==> config.mk <==
export PLATFORM = ihp-sg13g2
export DESIGN_NAME = deser_4b5b_frame
export DESIGN_NICKNAME = d
export VERILOG_FILES = /design/src/rtl/deser_4b5b_pkg.sv /design/src/rtl/deser_4b5b_frame_nrzi.sv /design/src/rtl/deser_4b5b_frame.sv
export SDC_FILE = /design/constraint.sdc
export NUM_CORES = 1
export LEC_CHECK = 0
export BUFFER_PORTS_ARGS = -buffer_cell sg13g2_buf_2
export CAP_MARGIN = 30
export CORE_ASPECT_RATIO = 0.6
export CORE_MARGIN = 20
export CORE_UTILIZATION = 40
export CTS_BUF_LIST = sg13g2_buf_4 sg13g2_buf_8
export CTS_CLUSTER_DIAMETER = 80
export DETAILED_ROUTE_END_ITERATION = 12
export PLACE_DENSITY = 0.57
export SLEW_MARGIN = 20
export SYNTH_ARGS = -nofsm -noshare
export SYNTH_HDL_FRONTEND = slang
export SYNTH_SLANG_ARGS = --single-unit
==> constraint.sdc <==
create_clock -name clk80 -period 3.3 [get_ports clk80]
set_clock_uncertainty 0.15 [all_clocks]
set_input_delay 0.99 -clock clk80 [delete_from_list [all_inputs] [get_ports clk80]]
set_output_delay 0.99 -clock clk80 [all_outputs]
set_load 0.01 [all_outputs]
==> src/rtl/deser_4b5b_pkg.sv <==
// Shared constants, state type and 4b5b symbol decoder for the A/B channel deserialiser.
package deser_4b5b_pkg;

    localparam logic [4:0] SYM_J    = 5'b11000;
    localparam logic [4:0] SYM_K    = 5'b10001;
    localparam logic [4:0] SYM_T    = 5'b01101;
    localparam logic [4:0] SYM_IDLE = 5'b11111;
    localparam logic [9:0] J_K      = {SYM_J, SYM_K};

    typedef enum logic {
        HUNT = 1'b0,
        DATA = 1'b1
    } state_t;

    // Returns {ok, nibble}; ok=0 for control symbols and unlisted codes.
    function automatic logic [4:0] dec4b5b(input logic [4:0] sym);
        logic [4:0] res;
        res = 5'b0;
        case (sym)
            5'b11110: res = 5'h10;
            5'b01001: res = 5'h11;
            5'b10100: res = 5'h12;
            5'b10101: res = 5'h13;
            5'b01010: res = 5'h14;
            5'b01011: res = 5'h15;
            5'b01110: res = 5'h16;
            5'b01111: res = 5'h17;
            5'b10010: res = 5'h18;
            5'b10011: res = 5'h19;
            5'b10110: res = 5'h1A;
            5'b10111: res = 5'h1B;
            5'b11010: res = 5'h1C;
            5'b11011: res = 5'h1D;
            5'b11100: res = 5'h1E;
            5'b11101: res = 5'h1F;
            SYM_J, SYM_K, SYM_T, SYM_IDLE: res = 5'b0;
            default: res = 5'b0;
        endcase
        return res;
    endfunction

endpackage

==> src/rtl/deser_4b5b_frame_nrzi.sv <==
// Two-bit-per-clock NRZI decoder; din[1] is the earlier line bit.
module nrzi_dec_2b (
    input  logic       clk80,
    input  logic       reset_n,
    input  logic [1:0] din,
    output logic       d1,
    output logic       d0
);

    logic prev_q;
    logic prev_d;

    always_comb begin
        prev_d = din[0];
        d1     = din[1] ^ prev_q;
        d0     = din[0] ^ din[1];
    end

    // Idle line from the demultiplexer is all ones, so the history starts at 1.
    always_ff @(posedge clk80 or negedge reset_n) begin
        if (!reset_n) begin
            prev_q <= 1'b1;
        end else begin
            prev_q <= prev_d;
        end
    end

endmodule

==> src/rtl/deser_4b5b_frame.sv <==
// J-K delimited 4b5b frame deserialiser: hunts at both bit alignments, slices
// 5-bit symbols from a 2-bit/clk stream and emits nibbles with SOF/EOF/error.
module deser_4b5b_frame
    import deser_4b5b_pkg::*;
#(
    parameter int MAX_NIBBLES = 64
) (
    input  logic       clk80,
    input  logic       reset_n,
    input  logic       enable,
    input  logic [1:0] din,
    output logic [3:0] dout,
    output logic       dout_valid,
    output logic       sof,
    output logic       eof,
    output logic       code_err,
    output logic       in_frame
);

    localparam int NW = $clog2(MAX_NIBBLES + 1);

    logic          d1;
    logic          d0;
    logic [10:0]   sr_n;
    logic [8:0]    sr_q, sr_d;
    state_t        state_q, state_d;
    logic [2:0]    cnt_q, cnt_d;
    logic [NW-1:0] nib_cnt_q, nib_cnt_d;
    logic          first_q, first_d;
    logic [3:0]    dout_q, dout_d;
    logic          dout_valid_q, dout_valid_d;
    logic          sof_q, sof_d;
    logic          eof_q, eof_d;
    logic          code_err_q, code_err_d;
    logic          sym_vld;
    logic [4:0]    sym;
    logic [4:0]    dec;
    logic          leave;

    nrzi_dec_2b u_nrzi (
        .clk80   (clk80),
        .reset_n (reset_n),
        .din     (din),
        .d1      (d1),
        .d0      (d0)
    );

    // Only nine history bits are stored; the two new bits complete the 11-bit window.
    always_comb begin
        sr_n         = {sr_q, d1, d0};
        sr_d         = sr_n[8:0];
        state_d      = state_q;
        cnt_d        = cnt_q;
        nib_cnt_d    = nib_cnt_q;
        first_d      = first_q;
        dout_d       = dout_q;
        dout_valid_d = 1'b0;
        sof_d        = 1'b0;
        eof_d        = 1'b0;
        code_err_d   = 1'b0;
        sym_vld      = 1'b0;
        sym          = 5'b0;
        dec          = 5'b0;
        leave        = 1'b0;

        if (!enable) begin
            state_d   = HUNT;
            sr_d      = 9'b0;
            nib_cnt_d = '0;
            first_d   = 1'b1;
        end else begin
            case (state_q)
                HUNT: begin
                    if (sr_n[9:0] == J_K) begin
                        state_d = DATA;
                        cnt_d   = 3'd0;
                    end else if (sr_n[10:1] == J_K) begin
                        state_d = DATA;
                        cnt_d   = 3'd1;
                    end
                end
                DATA: begin
                    if (cnt_q == 3'd3) begin
                        sym_vld = 1'b1;
                        sym     = sr_n[4:0];
                        cnt_d   = 3'd0;
                    end else if (cnt_q == 3'd4) begin
                        sym_vld = 1'b1;
                        sym     = sr_n[5:1];
                        cnt_d   = 3'd1;
                    end else begin
                        cnt_d = cnt_q + 3'd2;
                    end

                    // A J-K inside a frame is deliberately not re-synced: J and K decode as errors.
                    if (sym_vld) begin
                        dec = dec4b5b(sym);
                        if (dec[4]) begin
                            if (nib_cnt_q == NW'(MAX_NIBBLES)) begin
                                code_err_d = 1'b1;
                                leave      = 1'b1;
                            end else begin
                                dout_d       = dec[3:0];
                                dout_valid_d = 1'b1;
                                sof_d        = first_q;
                                first_d      = 1'b0;
                                nib_cnt_d    = nib_cnt_q + NW'(1);
                            end
                        end else if (sym == SYM_T) begin
                            eof_d = 1'b1;
                            leave = 1'b1;
                        end else begin
                            code_err_d = 1'b1;
                            leave      = 1'b1;
                        end
                    end

                    if (leave) begin
                        state_d   = HUNT;
                        nib_cnt_d = '0;
                        first_d   = 1'b1;
                    end
                end
                default: state_d = HUNT;
            endcase
        end
    end

    always_ff @(posedge clk80 or negedge reset_n) begin
        if (!reset_n) begin
            sr_q         <= 9'b0;
            state_q      <= HUNT;
            cnt_q        <= 3'd0;
            nib_cnt_q    <= '0;
            first_q      <= 1'b1;
            dout_q       <= 4'b0;
            dout_valid_q <= 1'b0;
            sof_q        <= 1'b0;
            eof_q        <= 1'b0;
            code_err_q   <= 1'b0;
        end else begin
            sr_q         <= sr_d;
            state_q      <= state_d;
            cnt_q        <= cnt_d;
            nib_cnt_q    <= nib_cnt_d;
            first_q      <= first_d;
            dout_q       <= dout_d;
            dout_valid_q <= dout_valid_d;
            sof_q        <= sof_d;
            eof_q        <= eof_d;
            code_err_q   <= code_err_d;
        end
    end

    assign dout       = dout_q;
    assign dout_valid = dout_valid_q;
    assign sof        = sof_q;
    assign eof        = eof_q;
    assign code_err   = code_err_q;
    assign in_frame   = (state_q == DATA);

endmodule
=== Word-level counts from Yosys, hierarchy flattened ===
Memories as Yosys holds them, arrays and structs flattened.
Index checks and enable logic that the tools add are counted.

* Add/subtract/negate cells: 2
* Eq/ne operators: 11
* Muxes and demuxes: 59
* Bitwise gates (word level): 4
* Reduce and logical (&&, ||, !) cells: 3

{| class="wikitable"
|+ Operator list
! kind !! number
|-
| two-way mux 7 bit || 6
|-
| two-way mux 1 bit || 39
|-
| two-way mux 5 bit || 7
|-
| == test 10 bit, second input constant || 2
|-
| two-way mux 3 bit || 4
|-
| two-way mux 9 bit || 1
|-
| adder 7 x 1 -> 7 bit, second input constant || 1
|-
| == test 7 bit, second input constant || 1
|-
| inequality test 3 x 1 -> 1 bit, second input constant || 2
|-
| one-hot mux 3 bit (2 select lines) || 1
|-
| == test 5 x 4 -> 1 bit, second input constant || 1
|-
| AND reduction 5 bit || 1
|-
| AND reduction 4 bit || 1
|-
| adder 3 x 2 -> 3 bit, second input constant || 1
|-
| == test 3 x 2 -> 1 bit, second input constant || 1
|-
| == test 3 bit, second input constant || 1
|-
| inequality test 3 x 2 -> 1 bit, second input constant || 1
|-
| inequality test 3 bit, second input constant || 1
|-
| inequality test 2 x 1 -> 1 bit, second input constant || 1
|-
| inverter 1 bit || 2
|-
| one-hot mux 1 bit (2 select lines) || 1
|-
| AND reduction 2 bit || 1
|-
| bitwise XOR 1 bit || 2
|}

* Flip-flop bits (word level): 30
* Memory bits (read-only): 160
* Input port bits: 5
* Output and inout bits: 9
* Memories kept: 1

{| class="wikitable"
|+ Memories
! name !! depth !! width !! rd ports !! clocked after Yosys merged registers in !! write ports !! RTL line !! source
|-
| (no name shown) || 32 || 5 || 1 || 0 || 0 || deser_4b5b_pkg.sv:19 || <nowiki>case (sym)</nowiki>
|}

=== Longest topological paths before layout ===
Gate-level depths: netlist of run 1.
An unclocked memory read counts as a cell.

* Word-level depth: 16
* Mapped depth: 10
* Depth with buffers taken out: 7

=== By module ===
From an unflattened synthesis of run 1, not the netlist that was laid out.

* Cell total of the unflattened synthesis: 164
* Area, all modules: 2890.0 µm²

{| class="wikitable"
|+ Modules (own cells, without submodules)
! module !! instances !! cells an instance !! area each (µm²) !! sequential area each (µm²)
|-
| deser_4b5b_frame || 1 || 160 || 2806.5 || 1420.7
|-
| nrzi_dec_2b || 1 || 4 || 83.5 || 49.0
|}

=== Worst setup path before layout of run 1 ===
OpenSTA, ideal clock, no wires.

* Path type: input to register
* Start point: input din[0]
* End point: register dout_q[0] (netlist: dout[0])
* Arrival: 1.949 ns
* Data required time: 3.032 ns
* Path slack: 1.083 ns
* Stages on the path: 7
* Buffers on the path: 0
* Cell sequence: nand2b_1 -> a21o_1 -> nand3_1 -> nand4_1 -> a21oi_2 -> nand2_2 -> mux2_1

* Word-level cells in the longest chain between the ends: 9

{| class="wikitable"
|+ RTL lines
! what !! RTL line !! source
|-
| start, declared || deser_4b5b_frame.sv:11 || <nowiki>input logic [1:0] din,</nowiki>
|-
| bitwise XOR 1 bit (*) || deser_4b5b_frame_nrzi.sv:16 || <nowiki>d0 = din[0] ^ din[1];</nowiki>
|-
| two-way mux 5 bit (*) || deser_4b5b_frame.sv:83 || <nowiki>if (cnt_q == 3'd3) begin</nowiki>
|-
| two-way mux 5 bit (*) || deser_4b5b_frame.sv:72 || <nowiki>case (state_q)</nowiki>
|-
| two-way mux 5 bit (*) || deser_4b5b_frame.sv:66 || <nowiki>if (!enable) begin</nowiki>
|-
| memory (32 x 5 bit) (*) || -- ||
|-
| two-way mux 5 bit (*) || deser_4b5b_frame.sv:96 || <nowiki>if (sym_vld) begin</nowiki>
|-
| two-way mux 5 bit (*) || deser_4b5b_frame.sv:72 ||
|-
| two-way mux 5 bit (*) || deser_4b5b_frame.sv:66 ||
|-
| AND reduction 5 bit (no source line) || -- ||
|-
| end signal, assigned || deser_4b5b_frame.sv:147 || <nowiki>dout_q <= dout_d;</nowiki>
|-
| end, declared || deser_4b5b_frame.sv:30 || <nowiki>logic [3:0] dout_q, dout_d;</nowiki>
|}

Mark *: on every way between the ends. The rest lies on a longest branch, timed or not. The select of a mux whose other input is x is not followed.
A chain may end at the register's enable or synchronous reset.

=== Final worst setup path of run 1 ===
* Start point: input din[1]
* End point: register dout_q[0] (netlist: dout[0])

* Word-level cells in the longest chain between the ends: 10
* Elaborated cells on any way between the ends: 11

{| class="wikitable"
|+ RTL lines
! what !! RTL line !! source
|-
| bitwise XOR 1 bit || deser_4b5b_frame_nrzi.sv:15 || <nowiki>d1 = din[1] ^ prev_q;</nowiki>
|-
| two-way mux 5 bit || deser_4b5b_frame.sv:87 || <nowiki>end else if (cnt_q == 3'd4) begin</nowiki>
|-
| two-way mux 5 bit (*) || deser_4b5b_frame.sv:83 ||
|-
| two-way mux 5 bit (*) || deser_4b5b_frame.sv:72 ||
|-
| two-way mux 5 bit (*) || deser_4b5b_frame.sv:66 ||
|-
| memory (32 x 5 bit) (*) || -- ||
|-
| two-way mux 5 bit (*) || deser_4b5b_frame.sv:96 ||
|-
| two-way mux 5 bit (*) || deser_4b5b_frame.sv:72 ||
|-
| two-way mux 5 bit (*) || deser_4b5b_frame.sv:66 ||
|-
| AND reduction 5 bit (no source line) || -- ||
|}

Marked as above.

==> flow_metrics.env, run 1 <==
export IMPL_p_per_area_nw_per_um2=222
export IMPL_die_height_microns=106
export IMPL_crit_end="dout[0]"
export IMPL_num_rows=16
export IMPL_p_total_mw=0.704
export IMPL_ys_ff_latch=30
export IMPL_worst_setup_path_start_kind="input pin"
export IMPL_wirelength_microns=5070
export IMPL_path_clk_slew_ps=40
export IMPL_coreArea_sq_um=6620
export IMPL_drc_errors=0
export IMPL_initial_core_util_pct=43.7
export IMPL_postCtsSetupBuffers=0
export IMPL_setup_viol=0
export IMPL_fanout_violations=0
export IMPL_numCtsBuffers=9
export IMPL_ys_warn_count=1
export IMPL_cp_max_fo=7
export IMPL_synth_most_common_cell="dfrbpq_1"
export IMPL_numClockSinks=30
export IMPL_endpoint_kind="flip-flop"
export IMPL_synth_simple_gate_area_share_pct=30.2
export IMPL_synth_xor_area_share_pct=3.51
export IMPL_synth_compound_area_share_pct=8.02
export IMPL_gp_congestion=0.485
export IMPL_synth_comb_area_leader="simple AND/OR/NAND/NOR gates"
export IMPL_cts_root_buf="buf_4"
export IMPL_cts_tree="built"
export IMPL_detailedRoute_firstPassIterationCount=4
export IMPL_antenna_found_initial=0
export IMPL_syn_num_nets=181
export IMPL_grt_pass1_wl_microns=8760
export IMPL_grt_pass1_vias=1469
export IMPL_worst_ep_arrival_time_ps=2250
export IMPL_synth_avg_cell_area_sq_um=16.5
export IMPL_nets=211
export IMPL_ys_seq_area_share_pct=50.8
export IMPL_slew_headroom_pct=85.6
export IMPL_worst_ir_drop_vdd_mv=1.71
export IMPL_criticalPathCategory="input pin to flip-flop"
export IMPL_synth_cell_types=32
export IMPL_power_leakage_nw=229
export IMPL_cp_required_ps=3260
export IMPL_report_final_hold_viol_count=0
export IMPL_synthToLayoutAreaGrowth_pct=9.27
export IMPL_synth_area_mux_share_pct=3.13
export IMPL_netlist_instances=176
export IMPL_grt_max_degree=9
export IMPL_htree_levels=3
export IMPL_die_w_microns=150
export IMPL_min_period_ps=2290
export IMPL_clock_fmax_mhz=437
export IMPL_cts_resized=0
export IMPL_drtIter0Drc=45
export IMPL_reg2reg_slack_ps=1400
export IMPL_outcome="complete, no violations"
export IMPL_synth_largest_area_cell="dfrbpq_1"
export IMPL_rsz0062_at_grt="false"
export IMPL_overflow=0
export IMPL_r2r_start="cnt_q[1]"
export IMPL_port_buffer_count=13
export IMPL_n_antenna_cell=0
export IMPL_io_pins=14
export IMPL_dpl_hpwl_microns=3780
export IMPL_die_area_sq_um=15900
export IMPL_worstSetupStartpoint="din[1]"
export IMPL_maxCapViolCount=0
export IMPL_synth_main_ff_cell="dfrbpq_1"
export IMPL_via_count=1363
export IMPL_drv_slew=0
export IMPL_n_tap_cell=0
export IMPL_hold_path_class="flip-flop to flip-flop"
export IMPL_detail_route_vias_per_cell=6.62
export IMPL_grtUsageTotal_pct=5.05
export IMPL_tns_ps=0
export IMPL_fin_crit_sh_pct=69.4
export IMPL_r2r_end="dout[0]"
export IMPL_synth_top_area_share_pct=50.8
export IMPL_clk_latency_ps=220
export IMPL_yosys_top_cells_count="30 x dfrbpq_1, 19 x nand2_1, 17 x nand3_1"
export IMPL_synthTopCellsByArea="dfrbpq_1 51%, nand3_1 5.3%, nand2_1 4.8%"
export IMPL_ff2ff_path_depth=9
export IMPL_ant_nets=0
export IMPL_wl_per_cell_microns=24.6
export IMPL_tightest_slew_ps=360
export IMPL_cts_max_path_buffers=2
export IMPL_drive_gt1_share_pct=14.1
export IMPL_hold_buffers=0
export IMPL_synth_area_sq_um=2900
## report_power, final
| group | switching (mW) | internal [mW] | total (mW) |
|---|---|---|---|
| clock | 0.0874 | 0.101 | 0.189 |
| sequential | 0.00279 | 0.494 | 0.497 |
| combinational | 0.0115 | 0.00624 | 0.0178 |
## sequential cells by signal, indices dropped and copies added, names as in the netlist
name           count
dout               4
dout_valid         1
u_nrzi.prev_q      1
cnt_q              3
code_err           1
sof                1
sr_q               9
nib_cnt_q          7
first_q            1
in_frame           1
eof                1
## per-stage QoR
stage                     worst slack, ps  instances  hold WS [ps]  area, sq um  utilization (%)
after floorplan                      1080        176          82.2         2900                -
after global placement                886        195           115         3020             45.7
after detailed placement              820        195           108         3020             45.7
after CTS                            1040        206           122         3160             47.8
after global routing                  882        206           141         3160             47.8
final                                1010        206           116         3160             47.8
## final cells by class
cell class / instances / area [sq um]
flip-flops and latches: 30 / 1470
clock inverters: 2 / 10.9
clock buffers: 9 / 131
repair buffers: 24 / 200
inverters: 10 / 54.4
multi-input cells: 131 / 1300
fillers: 388 / 3450
## logic make-up (layout without fill, tap and decap cells)
family / after synthesis / in the layout
xor+xnor: 7 / 7
compound gates: 22 / 22
mux: 5 / 5
buf+inv: 15 / 45
flops: 30 / 30
simple gates: 97 / 97
## layout by cell type (no fill, tap or decap)
| cell type | n |
|---|---|
| nand3b_1 | 3 |
| a221oi_1 | 2 |
| dfrbpq_1 | 30 |
| mux2_1 | 5 |
| buf_1 | 10 |
| a21oi_2 | 1 |
| nor2_2 | 1 |
| or2_2 | 1 |
| a21o_1 | 3 |
| a22oi_1 | 3 |
| nor3_1 | 1 |
| buf_4 | 9 |
| xor2_1 | 4 |
| nor2b_2 | 2 |
| or4_1 | 1 |
| nand2b_1 | 5 |
| and4_1 | 1 |
| inv_1 | 12 |
| xnor2_1 | 3 |
| a21oi_1 | 3 |
| nand4_1 | 8 |
| nor2b_1 | 5 |
| nor4_1 | 2 |
| nand2_1 | 19 |
| and3_1 | 1 |
| nand2_2 | 1 |
| o21ai_1 | 10 |
| buf_2 | 14 |
| or2_1 | 1 |
| nor2_1 | 15 |
| nand3_1 | 17 |
| and2_1 | 13 |
## metal layers
layer | vias to the layer above | GRT usage, % | wire [microns]
Metal5 | - | 0 | 0
Metal4 | 0 | 0 | 100
Metal3 | 33 | 9.45 | 2830
Metal2 | 642 | 10.9 | 2140
Metal1 | 688 | - | -
## worst min path at each step
stage / from / end / slack [ps] / cells after the start
global route: sr_q[5] / sr_q[7] / 140 / 1
global placement: first_q / sof / 110 / 1
detailed placement: first_q / sof / 110 / 1
finish: first_q / sof / 120 / 1
floorplan: first_q / sof / 80 / 1
CTS: first_q / sof / 120 / 1
## worst max-delay path, cell delays in order
cell and delay, ps:
buf_2 80, xnor2_1 150, nand3_1 170, a22oi_1 190, nand3_1 110, and2_1 110, nand2_2 50, buf_1 190
mux2_1 210
(Power assumes the default switching activity.)
==> inputs of run 2 (changes only) <==
--- a/config.mk
+++ b/config.mk
@@ -5,6 +5,7 @@
 export SDC_FILE = /design/constraint.sdc
 export NUM_CORES = 1
 export LEC_CHECK = 0
+export ABC_AREA = 1
 export BUFFER_PORTS_ARGS = -buffer_cell sg13g2_buf_2
 export CAP_MARGIN = 30
 export CORE_ASPECT_RATIO = 0.6
==> constraint.sdc (replaced) <==
create_clock -name clk80 -period 2.25 [get_ports clk80]
set_clock_uncertainty 0.15 [all_clocks]
set_input_delay 0.675 -clock clk80 [delete_from_list [all_inputs] [get_ports clk80]]
set_output_delay 0.675 -clock clk80 [all_outputs]
set_load 0.01 [all_outputs]
==> run 2 against run 1 <==
Combinational power increased to 2.5 times the previous value. Worst hold slack got worse by 11 ps. Sequential cell count unchanged. Final area increased by 7.9%. Register-to-register slack got worse by 830 ps. Synthesized cell count increased by 28%. Highest routed layer unchanged. Final cell count increased by 23%. Utilization decreased by 1.1 points. Critical path type unchanged. Total power increased by 50%. Sequential share of layout area decreased by 3.4 points.
==> flow_metrics.env, run 2 <==
export IMPL_ys_ff_latch=30
export IMPL_criticalPathCategory="input pin to flip-flop"
export IMPL_antenna_found_initial=0
export IMPL_fillers=476
export IMPL_drive_gt1_share_pct=17.7
export IMPL_fanout_violations=0
export IMPL_ys_warn_count=1
export IMPL_p_per_area_nw_per_um2=310
export IMPL_ff_latch_area_sq_um=1470
export IMPL_synth_area_sq_um=3130
export IMPL_setup_viol=0
export IMPL_worst_ep_arrival_time_ps=1730
export IMPL_initial_core_util_pct=42.8
export IMPL_grt_use_metal3_pct=9.03
export IMPL_switchingPower_mw=0.166
export IMPL_mostFrequentLayoutCells="60 x nand2_1, 32 x nor2_1, 30 x dfrbpq_1"
export IMPL_cts_tree="built"
export IMPL_wl_per_cell_microns=19.7
export IMPL_synthTopCellsByArea="dfrbpq_1 47%, nand2_1 14%, nor2_1 7.4%"
export IMPL_cp_required_ps=2210
export IMPL_cts_resized=0
export IMPL_synthToLayoutAreaGrowth_pct=9.17
export IMPL_worst_ir_drop_vdd_mv=3.16
export IMPL_hold_slack_ps=105
export IMPL_p_total_mw=1.06
export IMPL_maxCapViolCount=0
export IMPL_io_pins=14
export IMPL_grt_pass1_wl_microns=8470
export IMPL_detailedRoute_firstPassIterationCount=4
export IMPL_port_buffer_count=13
export IMPL_grt_pass1_vias=1491
export IMPL_synth_cell_types=24
export IMPL_outcome="complete, no violations"
export IMPL_grtUsageTotal_pct=4.49
export IMPL_layout_setup_ws_ps=476
export IMPL_utilization_pct=46.7
export IMPL_p_comb_share_pct=4.3
export IMPL_numCtsBuffers=9
export IMPL_layout_commonest_cell="nand2_1"
export IMPL_top_register="sr_q"
export IMPL_report_final_hold_viol_count=0
export IMPL_ant_nets=0
export IMPL_post_place_ws_ps=245
export IMPL_hold_path_class="flip-flop to flip-flop"
export IMPL_overflow=0
export IMPL_slew_headroom_pct=87.9
export IMPL_tns_ps=0
export IMPL_synth_avg_cell_area_sq_um=13.8
export IMPL_path_clk_slew_ps=40
export IMPL_crit_slowest_cell="buf_1"
export IMPL_largest_reg_flops=9
export IMPL_netlist_instances=226
export IMPL_coreArea_sq_um=7310
export IMPL_synth_largest_area_cell="dfrbpq_1"
export IMPL_worstPathCellList="buf_2, xnor2_1, nand2_1, nand2_1, nand2_2, nor2_1, nor2_2, nand2_2, nand3_1, buf_1, nand2_2, nand2_2"
export IMPL_yosys_top_cells_count="60 x nand2_1, 32 x nor2_1, 30 x dfrbpq_1"
export IMPL_htree_levels=3
export IMPL_clock_fmax_mhz=564
export IMPL_grt_busiest_layer="Metal3"
export IMPL_fin_crit_sh_pct=78.8
export IMPL_wirelength_microns=5000
export IMPL_n_tap_cell=0
export IMPL_cp_max_fo=8
export IMPL_tightest_slew_ps=303
export IMPL_power_leakage_nw=250
export IMPL_grt_max_degree=9
export IMPL_numClockSinks=30
export IMPL_syn_num_nets=231
export IMPL_grt_metal2_usage_pct=8.85
export IMPL_detail_route_vias_per_cell=5.67
export IMPL_hold_buffers=0
export IMPL_synth_main_ff_cell="dfrbpq_1"
export IMPL_cts_max_path_buffers=2
export IMPL_endpoint_kind="flip-flop"
export IMPL_clk_latency_ps=220
export IMPL_min_period_ps=1770
export IMPL_gp_congestion=0.479
export IMPL_slowest_delay_ps=210
export IMPL_drtIter0Drc=44
export IMPL_postCtsSetupBuffers=0
export IMPL_num_rows=17
export IMPL_ys_seq_area_share_pct=47.0
export IMPL_pwr_share_clk_pct=26.2
export IMPL_worst_setup_path_start_kind="input pin"
export IMPL_n_antenna_cell=0
export IMPL_die_area_sq_um=16700
export IMPL_dpl_hpwl_microns=3950
export IMPL_drv_slew=0
export IMPL_via_count=1440
export IMPL_nets=259
export IMPL_switching_share_pct=15.7
export IMPL_cts_root_buf="buf_4"
export IMPL_multiInputGateArea_sq_um=1480
export IMPL_use_metal4_pct=0
export IMPL_internal_power_mw=0.891
export IMPL_rsz0062_at_grt="false"
export IMPL_sequentialPowerShare_pct=69.5
export IMPL_die_height_microns=108
export IMPL_synth_top_area_share_pct=47.0
export IMPL_synth_most_common_cell="nand2_1"
export IMPL_die_w_microns=154
export IMPL_drc_errors=0
export IMPL_crit_top_cell="nand2_2"
run 2: changes by cell type in the layout (fill, tap and decap cells not counted), moves of 5 or more:
cell and change:
nand2_1 +41, nor2_1 +17, and2_1 -11, inv_1 +9, nand2_2 +9, nor2_2 +6, mux2_1 -5, o21ai_1 -5
run 2: area by class of cell:
type,instances,area share (%)
inverters,22,3.99
clock buffers,9,3.83
clock inverters,2,0.319
multi-input cells,170,43.4
repair buffers,21,5.37
flip-flops and latches,30,43.1
run 2: power groups by stage:
stage | Clock, mW | Combinational (mW) | Sequential (mW)
global placement | 0 | 0.0450 | 0.744
finish | 0.277 | 0.0450 | 0.736
global route | 0.305 | 0.0512 | 0.736
detailed placement | 0 | 0.0450 | 0.743
floorplan | 0 | 0.0253 | 0.742
CTS | 0.285 | 0.0451 | 0.736
run 2: routing by layer:
layer	routed length (microns)	share of wire [%]	up-vias
Metal1	-	-	793
Metal2	2070	41	637
Metal3	2910	58	10
Metal4	21	0.42	0
Metal5	0	0	-
run 2: critical path, delay by kind of cell:
family / cells / cell delay, ps
AND/OR/NAND/NOR: 9 / 630
XOR/XNOR: 1 / 140
buffers and inverters: 2 / 300
run 2: through the flow:
step | std cells | instance area [sq um]
2_1_floorplan | 226 | 3130
3_3_place_gp | 243 | 3270
3_5_place_dp | 243 | 3270
4_1_cts | 254 | 3410
5_1_grt | 254 | 3410
6_report | 254 | 3410
run 2: path summary, 6_finish.rpt:
path	cells after the start	slack, ps	startpoint	end
setup / recovery	12	480	din[1]	dout[0]
hold / removal	1	110	first_q	sof
setup reg to reg	12	570	cnt_q[0]	dout[0]
hold reg to reg	1	110	first_q	sof
max in group asynchronous	3	1010	reset_n	dout[3]
min in group asynchronous	1	520	reset_n	nib_cnt_q[4]
run 2: cell families (layout without fill, tap and decap cells):
kind of cell	after synthesis	after routing	share of synthesized area [%]
simple gates	152	152	40.6
flops	30	30	47.0
buf+inv	26	54	5.57
xor+xnor	9	9	4.18
compound gates	9	9	2.61
==> inputs of run 3 (changes only) <==
==> constraint.sdc (replaced) <==
create_clock -name clk80 -period 1.8 [get_ports clk80]
set_clock_uncertainty 0.15 [all_clocks]
set_input_delay 0.54 -clock clk80 [delete_from_list [all_inputs] [get_ports clk80]]
set_output_delay 0.54 -clock clk80 [all_outputs]
set_load 0.01 [all_outputs]
==> run 3 against run 2 <==
Utilization up 0.50 points. Final cell count up 2.0%. Die area unchanged. First-iteration DRC count up 23%. Via count up 0.14%. Global-route usage up 0.37 points. Clock power up 24%. Critical endpoint is now dout[2].
==> flow_metrics.env, run 3 (synthesis results as in run 2) <==
export IMPL_outcome="complete, no violations"
export IMPL_min_period_ps=1570
export IMPL_endpoint_kind="flip-flop"
export IMPL_worst_setup_path_start_kind="flip-flop"
export IMPL_r2r_end="dout[2]"
export IMPL_die_height_microns=108
export IMPL_antenna_found_initial=0
export IMPL_numClockSinks=30
export IMPL_grt_max_degree=9
export IMPL_reg2reg_slack_ps=230
export IMPL_clock_fmax_mhz=635
export IMPL_fin_crit_sh_pct=87.4
export IMPL_ff2ff_path_depth=12
export IMPL_grtUsageTotal_pct=4.86
export IMPL_p_total_mw=1.32
export IMPL_utilization_pct=47.2
export IMPL_cts_tree="built"
export IMPL_criticalPathCategory="flip-flop to flip-flop"
export IMPL_gp_congestion=0.478
export IMPL_die_w_microns=154
export IMPL_top_register="sr_q"
export IMPL_die_area_sq_um=16700
export IMPL_slew_headroom_pct=88.0
export IMPL_path_clk_slew_ps=40
export IMPL_route_metal4_wl_microns=29
export IMPL_htree_levels=3
export IMPL_dp_cells=248
export IMPL_fanout_violations=0
export IMPL_drc_errors=0
export IMPL_wirelength_microns=5240
export IMPL_dpl_hpwl_microns=4100
export IMPL_largest_reg_flops=9
export IMPL_r2r_start="cnt_q[0]"
export IMPL_layout_commonest_cell="nand2_1"
export IMPL_drv_slew=0
export IMPL_numCtsBuffers=9
export IMPL_port_buffer_count=13
export IMPL_hold_slack_ps=99.1
export IMPL_p_per_area_nw_per_um2=383
export IMPL_min_from="first_q"
export IMPL_drtIter0Drc=54
export IMPL_cts_resized=0
export IMPL_holdPathStages=1
export IMPL_worst_ep_arrival_time_ps=1530
export IMPL_tns_ps=0
export IMPL_cp_max_fo=8
export IMPL_n_tap_cell=0
export IMPL_cts_max_path_buffers=2
export IMPL_grt_pass1_vias=1622
export IMPL_num_rows=17
export IMPL_synthToLayoutAreaGrowth_pct=10.3
export IMPL_power_leakage_nw=252
export IMPL_postCtsSetupBuffers=0
export IMPL_nets=264
export IMPL_maxCapViolCount=0
export IMPL_grt_pass1_wl_microns=9170
export IMPL_cp_required_ps=1760
export IMPL_report_final_hold_viol_count=0
export IMPL_setup_viol=0
export IMPL_n_antenna_cell=0
export IMPL_ant_nets=0
export IMPL_coreArea_sq_um=7310
export IMPL_tightest_slew_ps=301
export IMPL_hold_path_class="flip-flop to flip-flop"
export IMPL_mostFrequentLayoutCells="60 x nand2_1, 32 x nor2_1, 30 x dfrbpq_1"
export IMPL_drive_gt1_share_pct=17.4
export IMPL_detailedRoute_firstPassIterationCount=4
export IMPL_detail_route_vias_per_cell=5.57
export IMPL_rsz0062_at_grt="false"
export IMPL_worst_ir_drop_vdd_mv=6.25
export IMPL_hold_buffers=0
export IMPL_wl_metal3_microns=3090
export IMPL_clk_latency_ps=220
export IMPL_via_count=1442
export IMPL_io_pins=14
export IMPL_cts_root_buf="buf_4"
export IMPL_overflow=0
export IMPL_hold_path_endpoint="sof"
export IMPL_stdcell_count=259
export IMPL_wl_metal2_microns=2120
export IMPL_wl_per_cell_microns=20.2
export IMPL_initial_core_util_pct=42.8
[run 3: cell types whose count changed in the layout (fill, tap and decap cells not counted)]
cell	previous run	this run
buf_1	7	12
[run 3: cell type report]
cell class / count / area (sq um)
Fill cell: 460 / 3860
Multi-Input combinational cell: 170 / 1480
Sequential cell: 30 / 1470
Timing Repair Buffer: 26 / 220
Inverter: 22 / 136
Clock buffer: 9 / 131
Clock inverter: 2 / 10.9
[run 3: report_power, final]
part | switching [mW] | internal [mW] | total [mW]
combinational | 0.0405 | 0.0185 | 0.0591
clock | 0.158 | 0.185 | 0.343
sequential | 0.00889 | 0.911 | 0.920
total | 0.207 | 1.12 | 1.32
[run 3: worst max path at each step]
stage,from,endpoint
4_1_cts,cnt_q[0],dout[2]
2_1_floorplan,din[1],dout[0]
3_5_place_dp,din[1],dout[2]
6_report,cnt_q[0],dout[2]
3_3_place_gp,din[1],dout[3]
5_1_grt,cnt_q[0],nib_cnt_q[3]
[run 3: metrics by stage]
| stage | worst slack, ps | instance area, sq um |
|---|---|---|
| 3_5_place_dp | 47.0 | 3310 |
| 4_1_cts | 247 | 3450 |
| 2_1_floorplan | 262 | 3130 |
| 5_1_grt | 77.5 | 3450 |
| 6_report | 226 | 3450 |
| 3_3_place_gp | 66.0 | 3310 |
[run 3: critical path: stages, from the launching register on]
cell and delay, ps:
dfrbpq_1 240, inv_2 80, nand3_1 240, nor2b_1 130, nor2_2 100, nand2_1 50, nor2_1 40, nor2_2 60
nand2_2 90, nand3_1 50, buf_4 140, nand2_2 50, nand2_2 30
[run 3: metal layers]
metal,up-vias,GRT usage (%),part of all wire [%]
Metal1,802,-,-
Metal2,634,9.31,40
Metal3,6,9.97,59
Metal4,0,0,0.55
Metal5,-,0,0
